===== src/rtl/bus_pkg.sv =====
// rtl/bus_pkg.sv - shared constants, FSM encoding and decode helpers for bus_controller
package bus_pkg;

  localparam logic [2:0] BHW_BYTE = 3'b001;
  localparam logic [2:0] BHW_HALF = 3'b010;
  localparam logic [2:0] BHW_WORD = 3'b100;

  localparam logic [31:0] RAM_BASE_DEF = 32'h0000_0000;
  localparam int          RAM_AW_DEF   = 14;
  localparam logic [31:0] PER_BASE_DEF = 32'h1000_0000;
  localparam int          PER_AW_DEF   = 12;
  localparam int          TIMEOUT_DEF  = 255;

  typedef enum logic [2:0] {
    IDLE,
    RAM_ACC,
    RAM_RD,
    PER_WAIT,
    RESP
  } state_t;

  function automatic logic bhw_legal(input logic [2:0] bhw);
    return (bhw == BHW_BYTE) || (bhw == BHW_HALF) || (bhw == BHW_WORD);
  endfunction

  // 33-bit compare so a region ending at 4 GiB cannot wrap
  function automatic logic in_region(input logic [31:0] addr, input logic [31:0] base,
                                     input logic [32:0] size);
    logic [32:0] a;
    logic [32:0] b;
    a = {1'b0, addr};
    b = {1'b0, base};
    return (a >= b) && (a < (b + size));
  endfunction

endpackage


===== src/rtl/bus_if.sv =====
// rtl/bus_if.sv - CPU request/response, RAM and peripheral signal bundle for bus_controller
interface bus_if #(
  parameter int RAM_AW = bus_pkg::RAM_AW_DEF,
  parameter int PER_AW = bus_pkg::PER_AW_DEF
);

  logic [31:0]       i_cpu_address;
  logic [31:0]       i_cpu_data;
  logic [2:0]        i_cpu_bhw;
  logic              i_cpu_write_notread;
  logic              i_cpu_DV;
  logic [31:0]       o_cpu_data;
  logic              o_cpu_DV;
  logic              o_bus_error;
  logic              o_busy;

  logic              o_ram_en;
  logic [3:0]        o_ram_we;
  logic [RAM_AW-1:0] o_ram_addr;
  logic [31:0]       o_ram_wdata;
  logic [31:0]       i_ram_rdata;

  logic              o_per_req;
  logic              o_per_we;
  logic [PER_AW-1:0] o_per_addr;
  logic [31:0]       o_per_wdata;
  logic [3:0]        o_per_be;
  logic              i_per_ack;
  logic [31:0]       i_per_rdata;

  modport master (
    input  i_cpu_address, i_cpu_data, i_cpu_bhw, i_cpu_write_notread, i_cpu_DV,
    output o_cpu_data, o_cpu_DV, o_bus_error, o_busy,
    output o_ram_en, o_ram_we, o_ram_addr, o_ram_wdata,
    input  i_ram_rdata,
    output o_per_req, o_per_we, o_per_addr, o_per_wdata, o_per_be,
    input  i_per_ack, i_per_rdata
  );

  modport slave (
    output i_cpu_address, i_cpu_data, i_cpu_bhw, i_cpu_write_notread, i_cpu_DV,
    input  o_cpu_data, o_cpu_DV, o_bus_error, o_busy,
    input  o_ram_en, o_ram_we, o_ram_addr, o_ram_wdata,
    output i_ram_rdata,
    input  o_per_req, o_per_we, o_per_addr, o_per_wdata, o_per_be,
    output i_per_ack, i_per_rdata
  );

endinterface


===== src/rtl/bus_lane_align.sv =====
// rtl/bus_lane_align.sv - byte-lane enables, write placement and read extraction by size and lane
module bus_lane_align
  import bus_pkg::*;
(
  input  logic [1:0]  lane,
  input  logic [2:0]  bhw,
  input  logic [31:0] wdata,
  input  logic [31:0] rdata,
  output logic [3:0]  be,
  output logic [31:0] wdata_placed,
  output logic [31:0] rdata_ext,
  output logic        misaligned
);

  always_comb begin
    be           = '0;
    wdata_placed = '0;
    rdata_ext    = '0;
    misaligned   = 1'b0;
    case (bhw)
      BHW_BYTE: begin
        be           = 4'b0001 << lane;
        wdata_placed = {4{wdata[7:0]}};
        rdata_ext    = {24'h0, rdata[{lane, 3'b000} +: 8]};
      end
      BHW_HALF: begin
        be           = lane[1] ? 4'b1100 : 4'b0011;
        wdata_placed = {2{wdata[15:0]}};
        rdata_ext    = {16'h0, (lane[1] ? rdata[31:16] : rdata[15:0])};
        misaligned   = lane[0];
      end
      BHW_WORD: begin
        be           = 4'b1111;
        wdata_placed = wdata;
        rdata_ext    = rdata;
        misaligned   = (lane != 2'b00);
      end
      default: ;
    endcase
  end

endmodule


===== src/rtl/bus_controller.sv =====
// rtl/bus_controller.sv - single-outstanding CPU bus controller routing to on-chip RAM or peripheral port
module bus_controller
  import bus_pkg::*;
#(
  parameter logic [31:0] RAM_BASE = RAM_BASE_DEF,
  parameter int          RAM_AW   = RAM_AW_DEF,
  parameter logic [31:0] PER_BASE = PER_BASE_DEF,
  parameter int          PER_AW   = PER_AW_DEF,
  parameter int          TIMEOUT  = TIMEOUT_DEF
) (
  input logic   i_clk,
  input logic   i_rst_n,
  bus_if.master bus
);

  localparam logic [32:0] RAM_SIZE = 33'd1 << (RAM_AW + 2);
  localparam logic [32:0] PER_SIZE = 33'd1 << PER_AW;
  localparam int          CW       = $clog2(TIMEOUT + 1);
  localparam logic [CW-1:0] CNT_LAST = CW'(TIMEOUT - 1);

  state_t            state, state_d;
  logic [1:0]        lane_q;
  logic [2:0]        bhw_q;
  logic [31:0]       data_q;
  logic              we_q;
  logic              err_q, err_d;
  logic [RAM_AW-1:0] ram_addr_q, ram_off;
  logic [PER_AW-1:0] per_addr_q, per_off;
  logic [CW-1:0]     cnt, cnt_d;
  logic [31:0]       cpu_data_q, cpu_data_d;

  logic              accept, in_ram, in_per, req_err;
  logic              ram_act, per_act;
  logic [1:0]        al_lane;
  logic [2:0]        al_bhw;
  logic [31:0]       al_rdata;
  logic [3:0]        be;
  logic [31:0]       wdata_pl, rdata_ext;
  logic              misaligned;

  assign accept  = (state == IDLE) && bus.i_cpu_DV;
  assign in_ram  = in_region(bus.i_cpu_address, RAM_BASE, RAM_SIZE);
  assign in_per  = in_region(bus.i_cpu_address, PER_BASE, PER_SIZE);
  assign ram_off = bus.i_cpu_address[RAM_AW+1:2] - RAM_BASE[RAM_AW+1:2];
  assign per_off = bus.i_cpu_address[PER_AW-1:0] - PER_BASE[PER_AW-1:0];

  // The aligner checks the live request in IDLE and serves the latched one afterwards
  assign al_lane  = (state == IDLE) ? bus.i_cpu_address[1:0] : lane_q;
  assign al_bhw   = (state == IDLE) ? bus.i_cpu_bhw : bhw_q;
  assign al_rdata = (state == RAM_RD) ? bus.i_ram_rdata : bus.i_per_rdata;
  assign req_err  = !bhw_legal(bus.i_cpu_bhw) || misaligned || !(in_ram || in_per);

  bus_lane_align u_align (
    .lane         (al_lane),
    .bhw          (al_bhw),
    .wdata        (data_q),
    .rdata        (al_rdata),
    .be           (be),
    .wdata_placed (wdata_pl),
    .rdata_ext    (rdata_ext),
    .misaligned   (misaligned)
  );

  always_ff @(posedge i_clk) begin
    if (!i_rst_n) begin
      state      <= IDLE;
      cnt        <= '0;
      err_q      <= 1'b0;
      cpu_data_q <= '0;
      lane_q     <= '0;
      bhw_q      <= '0;
      data_q     <= '0;
      we_q       <= 1'b0;
      ram_addr_q <= '0;
      per_addr_q <= '0;
    end else begin
      state      <= state_d;
      cnt        <= cnt_d;
      err_q      <= err_d;
      cpu_data_q <= cpu_data_d;
      if (accept) begin
        lane_q     <= bus.i_cpu_address[1:0];
        bhw_q      <= bus.i_cpu_bhw;
        data_q     <= bus.i_cpu_data;
        we_q       <= bus.i_cpu_write_notread;
        ram_addr_q <= ram_off;
        per_addr_q <= per_off;
      end
    end
  end

  always_comb begin
    state_d    = state;
    cnt_d      = cnt;
    err_d      = err_q;
    cpu_data_d = cpu_data_q;
    case (state)
      IDLE: begin
        if (bus.i_cpu_DV) begin
          err_d = req_err;
          cnt_d = '0;
          // Errors borrow the RAM_ACC slot with ports gated, so they answer in cycle 2 like RAM writes
          state_d = (req_err || in_ram) ? RAM_ACC : PER_WAIT;
        end
      end
      RAM_ACC: begin
        if (err_q || we_q) begin
          state_d    = RESP;
          cpu_data_d = '0;
        end else begin
          state_d = RAM_RD;
        end
      end
      RAM_RD: begin
        state_d    = RESP;
        cpu_data_d = rdata_ext;
      end
      PER_WAIT: begin
        if (bus.i_per_ack) begin
          state_d    = RESP;
          cpu_data_d = we_q ? '0 : rdata_ext;
        end else if (cnt == CNT_LAST) begin
          state_d    = RESP;
          err_d      = 1'b1;
          cpu_data_d = '0;
        end else begin
          cnt_d = cnt + 1'b1;
        end
      end
      RESP:    state_d = IDLE;
      default: state_d = IDLE;
    endcase
  end

  assign ram_act = (state == RAM_ACC) && !err_q;
  assign per_act = (state == PER_WAIT);

  assign bus.o_ram_en    = ram_act;
  assign bus.o_ram_we    = (ram_act && we_q) ? be : 4'b0000;
  assign bus.o_ram_addr  = ram_act ? ram_addr_q : '0;
  assign bus.o_ram_wdata = ram_act ? wdata_pl : '0;

  assign bus.o_per_req   = per_act;
  assign bus.o_per_we    = per_act && we_q;
  assign bus.o_per_addr  = per_act ? per_addr_q : '0;
  assign bus.o_per_wdata = per_act ? wdata_pl : '0;
  assign bus.o_per_be    = per_act ? be : 4'b0000;

  assign bus.o_cpu_data  = cpu_data_q;
  assign bus.o_cpu_DV    = (state == RESP);
  assign bus.o_bus_error = (state == RESP) && err_q;
  assign bus.o_busy      = (state != IDLE);

endmodule


===== src/flat_wrapper.sv =====
// flat-port wrapper written by rule: the top's interface ports become plain ports
module bus_controller_flat import bus_pkg::*;
#(
  parameter logic [31:0] RAM_BASE = RAM_BASE_DEF,
  parameter int          RAM_AW   = RAM_AW_DEF,
  parameter logic [31:0] PER_BASE = PER_BASE_DEF,
  parameter int          PER_AW   = PER_AW_DEF,
  parameter int          TIMEOUT  = TIMEOUT_DEF
)
  (i_clk, i_rst_n, bus_i_cpu_address, bus_i_cpu_data, bus_i_cpu_bhw, bus_i_cpu_write_notread, bus_i_cpu_DV, bus_o_cpu_data, bus_o_cpu_DV, bus_o_bus_error, bus_o_busy, bus_o_ram_en, bus_o_ram_we, bus_o_ram_addr, bus_o_ram_wdata, bus_i_ram_rdata, bus_o_per_req, bus_o_per_we, bus_o_per_addr, bus_o_per_wdata, bus_o_per_be, bus_i_per_ack, bus_i_per_rdata);
  bus_if #(.RAM_AW(RAM_AW), .PER_AW(PER_AW)) bus_i ();
  input logic i_clk;
  input logic i_rst_n;
  input wire logic [$bits(bus_i.i_cpu_address)-1:0] bus_i_cpu_address;
  input wire logic [$bits(bus_i.i_cpu_data)-1:0] bus_i_cpu_data;
  input wire logic [$bits(bus_i.i_cpu_bhw)-1:0] bus_i_cpu_bhw;
  input wire logic [$bits(bus_i.i_cpu_write_notread)-1:0] bus_i_cpu_write_notread;
  input wire logic [$bits(bus_i.i_cpu_DV)-1:0] bus_i_cpu_DV;
  output wire logic [$bits(bus_i.o_cpu_data)-1:0] bus_o_cpu_data;
  output wire logic [$bits(bus_i.o_cpu_DV)-1:0] bus_o_cpu_DV;
  output wire logic [$bits(bus_i.o_bus_error)-1:0] bus_o_bus_error;
  output wire logic [$bits(bus_i.o_busy)-1:0] bus_o_busy;
  output wire logic [$bits(bus_i.o_ram_en)-1:0] bus_o_ram_en;
  output wire logic [$bits(bus_i.o_ram_we)-1:0] bus_o_ram_we;
  output wire logic [$bits(bus_i.o_ram_addr)-1:0] bus_o_ram_addr;
  output wire logic [$bits(bus_i.o_ram_wdata)-1:0] bus_o_ram_wdata;
  input wire logic [$bits(bus_i.i_ram_rdata)-1:0] bus_i_ram_rdata;
  output wire logic [$bits(bus_i.o_per_req)-1:0] bus_o_per_req;
  output wire logic [$bits(bus_i.o_per_we)-1:0] bus_o_per_we;
  output wire logic [$bits(bus_i.o_per_addr)-1:0] bus_o_per_addr;
  output wire logic [$bits(bus_i.o_per_wdata)-1:0] bus_o_per_wdata;
  output wire logic [$bits(bus_i.o_per_be)-1:0] bus_o_per_be;
  input wire logic [$bits(bus_i.i_per_ack)-1:0] bus_i_per_ack;
  input wire logic [$bits(bus_i.i_per_rdata)-1:0] bus_i_per_rdata;
  assign bus_i.i_cpu_address = bus_i_cpu_address;
  assign bus_i.i_cpu_data = bus_i_cpu_data;
  assign bus_i.i_cpu_bhw = bus_i_cpu_bhw;
  assign bus_i.i_cpu_write_notread = bus_i_cpu_write_notread;
  assign bus_i.i_cpu_DV = bus_i_cpu_DV;
  assign bus_o_cpu_data = bus_i.o_cpu_data;
  assign bus_o_cpu_DV = bus_i.o_cpu_DV;
  assign bus_o_bus_error = bus_i.o_bus_error;
  assign bus_o_busy = bus_i.o_busy;
  assign bus_o_ram_en = bus_i.o_ram_en;
  assign bus_o_ram_we = bus_i.o_ram_we;
  assign bus_o_ram_addr = bus_i.o_ram_addr;
  assign bus_o_ram_wdata = bus_i.o_ram_wdata;
  assign bus_i.i_ram_rdata = bus_i_ram_rdata;
  assign bus_o_per_req = bus_i.o_per_req;
  assign bus_o_per_we = bus_i.o_per_we;
  assign bus_o_per_addr = bus_i.o_per_addr;
  assign bus_o_per_wdata = bus_i.o_per_wdata;
  assign bus_o_per_be = bus_i.o_per_be;
  assign bus_i.i_per_ack = bus_i_per_ack;
  assign bus_i.i_per_rdata = bus_i_per_rdata;
  bus_controller #(.RAM_BASE(RAM_BASE), .RAM_AW(RAM_AW), .PER_BASE(PER_BASE), .PER_AW(PER_AW), .TIMEOUT(TIMEOUT)) u_core (.i_clk(i_clk), .i_rst_n(i_rst_n), .bus(bus_i));
endmodule

===== config.mk =====
export PLATFORM = asap7
export DESIGN_NAME = bus_controller_flat
export DESIGN_NICKNAME = d
export VERILOG_FILES = /design/src/rtl/bus_pkg.sv /design/src/rtl/bus_if.sv /design/src/rtl/bus_lane_align.sv /design/src/rtl/bus_controller.sv /design/src/flat_wrapper.sv
export SDC_FILE = /design/constraint.sdc
export NUM_CORES = 1
export LEC_CHECK = 0
export BUFFER_PORTS_ARGS = -buffer_cell BUFx2_ASAP7_75t_R
export CELL_PAD_IN_SITES_DETAIL_PLACEMENT = 1
export CELL_PAD_IN_SITES_GLOBAL_PLACEMENT = 2
export CORE_UTILIZATION = 30
export CORNER = WC
export DETAILED_ROUTE_END_ITERATION = 6
export GPL_ROUTABILITY_DRIVEN = 0
export HOLD_SLACK_MARGIN = 10.0
export PLACE_DENSITY_LB_ADDON = 0.25
export SLEW_MARGIN = 40
export SYNTH_ARGS = -nofsm -noshare
export SYNTH_HDL_FRONTEND = slang
export SYNTH_HIERARCHICAL = 1
export SYNTH_MINIMUM_KEEP_SIZE = 0
export SYNTH_SLANG_ARGS = --single-unit

===== constraint.sdc =====
# times in ps, capacitances in fF
create_clock -name i_clk -period 790 [get_ports i_clk]
set_input_delay 39.5 -clock i_clk [delete_from_list [all_inputs] [get_ports i_clk]]
set_output_delay 39.5 -clock i_clk [all_outputs]
set_load 5 [all_outputs]

==> results.yml, run 1 <==
floorplan:
  initial_core_util_pct: 30.60
  die_y_microns: 19.83
  io-pin-count: 272
  die_area_sq_um: 393.3
  coreArea_sq_um: 311.8
  rows: 65
  die_x_microns: 19.83
timing:
  skew_ps: 7.110
  worst_hold_slack_ps: 14.47
  setup_viol: 0
  finalCriticalPeriod_ps: 747.9
  drv_slew: 0
  fin_setup_tns_ps: 0
  fin_crit_sh_pct: 94.67
  slew_headroom_pct: 45.48
  rsz0062_at_grt: "no"
  worst_slew_pin_slew_ps: 174.5
  hold_violations: 0
  fmax_mhz: 1337
synth:
  synth_top_area_share_pct: 29.34
  netlist_instances: 845
  yosysWarnings: 34
  synth_seq_cells: 96
  synthTopCellsByArea: "DFFHQNx1, AND2x2, BUFx2"
  postSynthAreaPerCell_sq_um: 0.1129
  synth_cell_types: 32
  synth_largest_area_cell: "DFFHQNx1"
  syn_nets: 981
  ys_seq_area_share_pct: 29.34
  syn_area_sq_um: 95.41
power:
  finalPower_w: 0.0003155
  intPower_w: 0.0002165
  power.switching_w: 0.00009734
  p_per_area_mw_per_mm2: 2683
  power_frac_clock_pct: 28.6
  ir_drop_v: 0.0009146
  pwr-share-comb_pct: 31.5
  netSwitchingFraction_pct: 30.85
  cellLeakagePower_nw: 1694
  pwr-share-seq_pct: 39.9
routing:
  via_count: 8032
  drt_first_pass_iters: 4
  drt_wl_total_microns: 2911
  drtAntennaViolNets: 0
  wl_per_cell_microns: 2.444
  drcViolationCount: 0
  drtIter0Drc: 226
  vias_per_cell: 6.744
global_route:
  overflow: 0
  grt_pass1_vias: 7630
  grt_usage_pct: 8.716
  grt_max_degree: 73
  grt_pass1_wl_microns: 4233
clocking:
  clock_latency_ps: 100
  clock-sinks: 96
  htree_levels: 3
  root_buffer: "BUFx4"
  cts_made_buffers: 9
  clock_path_buffers: 2
  path_clk_slew_ps: 49
  tritoncts: "built"
critical_path:
  critPathMaxStageDelay_ps: 110
  crit_family: "simple AND/OR/NAND/NOR gates"
  slowest_stage: "DFFHQNx1"
  worst-setup-path-type: "reg2out"
  r2r.worst_path.cells: 13
  crit_path_cell_trace: "AND3x1 -> INVx2 -> NAND2x1 -> OA21x2 -> INVx2 -> AND3x4 -> OR2x2 -> AND2x2 -> AND2x2 -> BUFx2"
  crit_required_ps: 751
  reg2reg_from: "u_core/state[1]"
  ff2ff_setup_slack_ps: 140
  critPathArrivalTime_ps: 708
  start_kind: "register"
  crit_start: "u_core/state[1]"
  critPathBufInv: 3
  cp_max_fo: 28
  rr_endpoint: "u_core/state[1]"
  end_kind: "output port"
run_status:
  outcome: "completed"
placement:
  dp_hpwl_microns: 2228
  io_buffers: 271
hold_path:
  hold_class: "in2reg"
  min_from: "bus_i_cpu_data[19]"
  holdPathEnd: "u_core/data_q[19]"
  hold-path-cell-count: 3
layout:
  syn_to_final_growth_pct: 23.24
  layout-drive-gt1-share_pct: 60.89
  num_antenna_cells: 0
  nets: 1192
job:
  cap_violations: 0
## worst max path at each step
stage                         endpoint  slack, ps  cells after the start
detailed placement     bus_o_per_be[1]         77                      9
finish              bus_o_per_wdata[4]         42                     10
floorplan              u_core/state[1]        138                     14
global placement       bus_o_ram_we[1]         93                      9
CTS                 bus_o_per_wdata[0]          5                      9
global route        bus_o_per_wdata[0]          7                     10
## cells by family after synthesis
kind of cell | Yosys count | share of synthesized area, %
xor gates and xnor gates | 6 | 1.009
DFF | 96 | 29.34
and+or+nand+nor | 288 | 27.00
AOI/OAI and AO/OA | 223 | 26.44
buffers and inverters | 232 | 16.21
## per-stage QoR
stage | util [%] | area [sq um] | cells | setup WS (ps)
6_report | 37.71 | 117.6 | 1191 | 42.08
5_1_grt | 37.71 | 117.6 | 1191 | 6.579
4_1_cts | 36.72 | 114.5 | 1165 | 5.292
3_5_place_dp | 34.80 | 108.5 | 1108 | 77.14
3_3_place_gp | 34.52 | 107.6 | 1101 | 93.24
2_1_floorplan | - | 95.41 | 845 | 138.1
## repair_timing
action / 4_1_cts / 5_1_grt
endpoints found under the setup margin: 20 / 20
hold buffers: 41 / 15
resized for setup: 2 / 2
setup buffers: 0 / 3
endpoints found under the hold margin: 29 / 23
## registers in the layout, indices dropped and copies added (netlist names), 3 cells and up
name,flops
u_core/bhw_q,3
u_core/bus.o_cpu_data,32
u_core/cnt,8
u_core/data_q,32
u_core/ram_addr_q,14
u_core/state,3
## Yosys cell counts, drive strengths merged
cell	count
OA211	54
XNOR2	2
NOR2	34
AOI21	1
OR4	8
BUF	152
AO32	51
AO221	8
DFFHQN	96
AND4	6
NOR3	1
OA21	12
AO21	54
INV	80
NAND2	29
AND3	15
AND2	150
OR2	37
OR3	6
AO22	40
OAI21	3
OR5	2
XOR2	4
## placed cells by master, fill, tap and decap left out, types with 12 or more instances in the layout
cell and count:
AND2x2 148, AO22x1 30, NAND2x1 29, NOR2x1 34, OR2x2 36, AND3x1 13
DFFHQNx1 96, OA211x2 54, AO32x1 51, AO21x1 53, OA21x2 12, INVx1 74
BUFx2 335
## power by group through the flow
| stage | Combinational [W] | Clock (W) | Sequential (W) |
|---|---|---|---|
| global route | 0.000105 | 0.0000951 | 0.000126 |
| global placement | 0.0000919 | 0 | 0.000131 |
| finish | 0.0000994 | 0.0000902 | 0.000126 |
| floorplan | 0.0000815 | 0 | 0.000130 |
| detailed placement | 0.0000931 | 0 | 0.000131 |
| CTS | 0.0000962 | 0.0000918 | 0.000126 |
## final cells by class
cell class | count | area [sq um]
Multi-Input combinational cell | 517 | 52.17
Sequential cell | 96 | 27.99
Tap cell | 130 | 3.791
Clock buffer | 13 | 2.202
Fill cell | 2030 | 194.2
Clock inverter | 3 | 0.7873
Inverter | 80 | 3.601
Timing Repair Buffer | 352 | 27.05
## layer usage
metal / GRT usage [%] / vias up / wire length [microns] / part of all wire (%)
M1: - / 3219 / - / -
M2: 19.81 / 4198 / 1211 / 42
M3: 15.82 / 445 / 1248 / 43
M4: 3.164 / 170 / 225 / 7.7
M5: 4.112 / 0 / 226 / 7.8
M6: 0 / 0 / 0 / 0
M7: 0 / - / 0 / 0
## worst register-to-register path, stage by stage, from the launching register on
cell and delay, ps:
DFFHQNx1 110, AND3x1 67, INVx2 49, NAND2x1 28
OA21x2 52, INVx2 27, AND2x2 61, OA21x2 44
OA21x2 38, NOR2x1 18, OA211x2 42, AND4x1 45
OA21x2 32, BUFx2 25
Power figures use the tool's default switching activity.
==> run 2: changes to the inputs <==
Settings changed: MAX_ROUTING_LAYER set to M5.
==> run 2 against run 1 <==
Sequential power barely moved; die area unchanged; highest routed layer unchanged; largest power group unchanged; clock power fell by 30%.
==> results.yml, run 2 (synthesis gave the netlist of run 1 again) <==
timing:
  slew_headroom_pct: 44.65
  skew_ps: 8.215
  fmax_mhz: 1360
  worst_hold_slack_ps: 16.39
  hold_violations: 0
  layout_setup_ws_ps: 54.70
  setup_viol: 0
  fin_crit_sh_pct: 93.08
  fin_setup_tns_ps: 0
  finalCriticalPeriod_ps: 735.3
  worst_slew_pin_slew_ps: 177.1
  rsz0062_at_grt: "no"
  drv_slew: 0
layout:
  syn_to_final_growth_pct: 21.50
  final_cells: 1183
  num_antenna_cells: 0
  nets: 1184
  layout-drive-gt1-share_pct: 60.59
  final_common_cell: "BUFx2"
  regArea_sq_um: 27.99
  fillerInstances: 2040
  layout_common_cells: "BUFx2, AND2x2, DFFHQNx1"
  multi_input_area_sq_um: 52.17
placement:
  io_buffers: 271
  pre_cts_ws_ps: 77.92
  dp_hpwl_microns: 2232
  dp.cells: 1108
critical_path:
  ff2ff_setup_slack_ps: 154
  start_kind: "register"
  slowest_stage: "DFFHQNx1"
  reg2reg_from: "u_core/state[0]"
  critPathArrivalTime_ps: 696
  crit_required_ps: 751
  r2r.worst_path.cells: 13
  worst-setup-path-type: "reg2out"
  critPathMaxStageDelay_ps: 101
  end_kind: "output port"
  rr_endpoint: "u_core/state[1]"
  cp_max_fo: 28
  crit_path_cell_trace: "AND3x1 -> INVx2 -> NAND2x1 -> OA21x2 -> INVx2 -> AND3x4 -> OR2x2 -> AND2x2 -> AND2x2 -> BUFx2"
floorplan:
  initial_core_util_pct: 30.60
  die_x_microns: 19.83
  die_area_sq_um: 393.3
  coreArea_sq_um: 311.8
  io-pin-count: 272
  rows: 65
  die_y_microns: 19.83
clocking:
  clock_path_buffers: 2
  clock-sinks: 96
  cts_made_buffers: 9
  tritoncts: "built"
  root_buffer: "BUFx4"
  htree_levels: 3
  path_clk_slew_ps: 47
  clock_latency_ps: 99
routing:
  wl_m3_microns: 1289
  vias_per_cell: 6.743
  wl_per_cell_microns: 2.450
  drtIter0Drc: 162
  m4_length_microns: 207
  via_count: 7977
  drcViolationCount: 0
  drt_first_pass_iters: 3
  drtAntennaViolNets: 0
  drt_wl_total_microns: 2898
  wl_m2_microns: 1216
hold_path:
  hold-path-cell-count: 3
  min_from: "bus_i_cpu_data[12]"
  holdPathEnd: "u_core/data_q[12]"
  hold_class: "in2reg"
power:
  p_per_area_mw_per_mm2: 2486
  cellLeakagePower_nw: 1666
  ir_drop_v: 0.0007441
global_route:
  grt_max_degree: 73
  overflow: 0
  grt_pass1_wl_microns: 4257
  grt_usage_pct: 11.34
  grt_pass1_vias: 7702
run_status:
  outcome: "completed"
job:
  cap_violations: 0
[run 2: per-layer routing]
| layer | track usage (%) | share of wire [%] | vias to the layer above |
|---|---|---|---|
| M1 | - | - | 3203 |
| M3 | 16.48 | 44 | 407 |
| M6 | - | 0 | 0 |
| M5 | 3.462 | 6.4 | 0 |
| M2 | 19.76 | 42 | 4203 |
| M4 | 2.943 | 7.1 | 164 |
| M7 | - | 0 | - |
[run 2: area by class of cell]
type / instances / share of cell area [%]
clock buffer: 11 / 0.9559
clock inverter: 5 / 0.5911
inverter: 80 / 3.107
multi-input combinational: 517 / 45.00
sequential: 96 / 24.15
tap: 130 / 3.270
timing repair buffer: 344 / 22.93
[run 2: through the flow]
step	total power (W)	instance area (sq um)	util [%]
after floorplan	0.0002119	95.41	-
after global routing	0.0002990	115.9	37.18
after CTS	0.0002877	113.3	36.35
after global placement	0.0002228	107.6	34.52
final	0.0002882	115.9	37.18
after detailed placement	0.0002240	108.5	34.80
[run 2: how the worst max path moves through the flow]
stage | start | to | slack (ps) | cells past startpoint
finish | u_core/state[1] | bus_o_per_wdata[4] | 55 | 10
global placement | u_core/state[1] | bus_o_ram_we[1] | 93 | 9
detailed placement | u_core/state[1] | bus_o_per_be[1] | 78 | 9
floorplan | u_core/state[1] | u_core/state[1] | 138 | 14
CTS | u_core/state[1] | bus_o_per_be[1] | 14 | 9
global route | u_core/state[0] | bus_o_ram_we[1] | 15 | 10
[run 2: repair_timing]
item,CTS,global route
endpoints found under the setup margin,20,19
endpoints found under the hold margin,29,13
setup buffers,0,4
hold buffers,40,7
gates resized for setup,3,1
gates cloned,0,0
pin swaps,0,0
[run 2: where the power goes]
part	internal, W	leakage (nW)	total [W]	switching (W)
combinational	0.0000478	1380	0.0000989	0.0000497
sequential	0.000122	257	0.000126	0.00000404
clock	0.0000220	25.6	0.0000632	0.0000412
[run 2: worst max-delay path, delay by kind of cell (launching register included)]
family	cells	cell delay, ps
AOI/OAI and AO/OA	1	64
buffers and inverters	3	127
DFF	1	101
and+or+nand+nor	6	293
==> run 3: changes to the inputs <==
Settings changed: CAP_MARGIN set to 20, CORE_ASPECT_RATIO set to 0.75.
==> run 3 against run 2 <==
Maximum frequency shrank 2.2%; flip-flop and latch count unchanged; global-route usage rose by 0.22 points; combinational power grew 0.6%; sequential power is essentially flat; die area grew 0.19%; via count rose by 3.5%; sequential share of layout area is 0.27 points lower; final area up 1.1%; worst hold slack better by 1.9 ps.
==> results.yml, run 3 (synthesis gave the netlist of run 1 again) <==
critical_path:
  critPathBufInv: 4
  crit_path_cell_trace: "AND3x1 -> INVx3 -> NAND2x1 -> OA21x2 -> INVx1 -> BUFx3 -> AND2x2 -> OR2x2 -> AND2x2 -> AND2x2 -> BUFx2"
  r2r.worst_path.cells: 12
  path_depth: 11
  critPathMaxStageDelay_ps: 111
  crit_family: "simple AND/OR/NAND/NOR gates"
  crit_end: "bus_o_per_wdata[2]"
  crit_start: "u_core/state[0]"
  reg2reg_from: "u_core/state[0]"
  ff2ff_setup_slack_ps: 165
  end_kind: "output port"
  worst-setup-path-type: "reg2out"
  critPathArrivalTime_ps: 712
  crit_required_ps: 751
  critPathMostFrequentCell: "AND2x2"
  start_kind: "register"
  cp_max_fo: 25
  slowest_stage: "DFFHQNx1"
  rr_endpoint: "u_core/state[1]"
timing:
  fin_crit_sh_pct: 95.15
  finalCriticalPeriod_ps: 751.7
  layout_setup_ws_ps: 38.29
  skew_ps: 7.744
  rsz0062_at_grt: "no"
  setup_viol: 0
  slew_headroom_pct: 49.02
  worst_hold_slack_ps: 18.26
  worst_slew_pin_slew_ps: 163.1
  drv_slew: 0
  fin_setup_tns_ps: 0
  hold_violations: 0
  fmax_mhz: 1330
placement:
  io_buffers: 271
  dp.cells: 1094
  pre_cts_ws_ps: 83.21
  dp_hpwl_microns: 2292
layout:
  syn_to_final_growth_pct: 22.89
  layout-drive-gt1-share_pct: 61.54
  num_antenna_cells: 0
  nets: 1210
  final_cells: 1191
  layout_common_cells: "BUFx2, AND2x2, DFFHQNx1"
  final_common_cell: "BUFx2"
global_route:
  grtUsagem3_pct: 14.73
  grt_pass1_wl_microns: 4359
  grt_pass1_vias: 7708
  grt_max_degree: 42
  overflow: 0
  gr-usage-m2_pct: 22.60
  use_m4_pct: 3.707
  grt_usage_pct: 11.56
  busiest_layer: "M2"
floorplan:
  initial_core_util_pct: 30.75
  coreArea_sq_um: 310.3
  die_x_microns: 22.59
  die_y_microns: 17.44
  die_area_sq_um: 394.1
  rows: 56
  io-pin-count: 272
clocking:
  path_clk_slew_ps: 49
  root_buffer: "BUFx4"
  clock_path_buffers: 2
  tritoncts: "built"
  clock-sinks: 96
  clock_latency_ps: 100
  cts_made_buffers: 9
  htree_levels: 3
routing:
  drt_first_pass_iters: 4
  vias_per_cell: 6.931
  drt_wl_total_microns: 2970
  wl_per_cell_microns: 2.494
  drcViolationCount: 0
  via_count: 8255
  drtAntennaViolNets: 0
  drtIter0Drc: 166
job:
  cap_violations: 0
hold_path:
  min_from: "bus_i_cpu_data[8]"
  hold_class: "in2reg"
  hold-path-cell-count: 3
power:
  ir_drop_v: 0.0009317
  p_per_area_mw_per_mm2: 2562
  cellLeakagePower_nw: 1686
  finalPower_w: 0.0003004
run_status:
  outcome: "completed"
## run 3: cell count changes in the layout (fill, tap and decap cells not counted)
| cell | change |
|---|---|
| BUFx16f | -2 |
| INVx3 | +2 |
| INVx2 | -2 |
| BUFx2 | +23 |
| AND3x2 | +1 |
| AND3x4 | -1 |
| BUFx12 | -2 |
| BUFx10 | +1 |
| BUFx6f | +1 |
| BUFx3 | +4 |
| CKINVDCx8 | +1 |
| INVx5 | -1 |
| BUFx24 | +1 |
## run 3: what timing repair did
item                                    CTS  global route
endpoints found under the hold margin    37            21
gates resized for setup                   2             3
endpoints found under the setup margin   20            20
hold buffers                             51            21
setup buffers                             0             3
## run 3: cell type report
cell class | instances | area (sq um)
fillers | 2077 | 193.0
multi-input cells | 517 | 52.07
flip-flops and latches | 96 | 27.99
repair buffers | 370 | 27.92
inverters | 80 | 3.630
well taps | 112 | 3.266
clock buffers | 11 | 1.473
clock inverters | 5 | 0.9040
## run 3: how the worst min path moves through the flow
stage / slack (ps) / endpoint
finish: 18 / u_core/data_q[8]
global route: 10 / u_core/data_q[15]
CTS: 10 / u_core/data_q[10]
detailed placement: 96 / u_core/we_q
global placement: 95 / u_core/ram_addr_q[1]
floorplan: 75 / u_core/state[1]
## run 3: worst register-to-register path: cells and delay by family, from the launching register on
family          cells  stage delay [ps]
flops               1              111
simple gates        5              221
compound gates      5              206
buf+inv             2               66
## run 3: where the power goes
| part | switching [W] | internal (W) |
|---|---|---|
| combinational | 0.0000500 | 0.0000481 |
| sequential | 0.00000414 | 0.000122 |
| clock | 0.0000434 | 0.0000314 |
| total | 0.0000975 | 0.000201 |
## run 3: metrics by stage
| stage | instance area, sq um | util [%] |
|---|---|---|
| after floorplan | 95.41 | - |
| after global placement | 107.2 | 34.55 |
| after detailed placement | 108.4 | 34.93 |
| after CTS | 114.5 | 36.90 |
| after global routing | 117.3 | 37.79 |
| final | 117.3 | 37.79 |
## run 3: metal layers
metal | share of wire (%) | vias up | wire length, microns
M1 | - | 3255 | -
M2 | 46 | 4336 | 1369
M3 | 39 | 505 | 1164
M4 | 9.3 | 159 | 275
M5 | 5.4 | 0 | 160
M6 | 0 | 0 | 0
M7 | 0 | - | 0
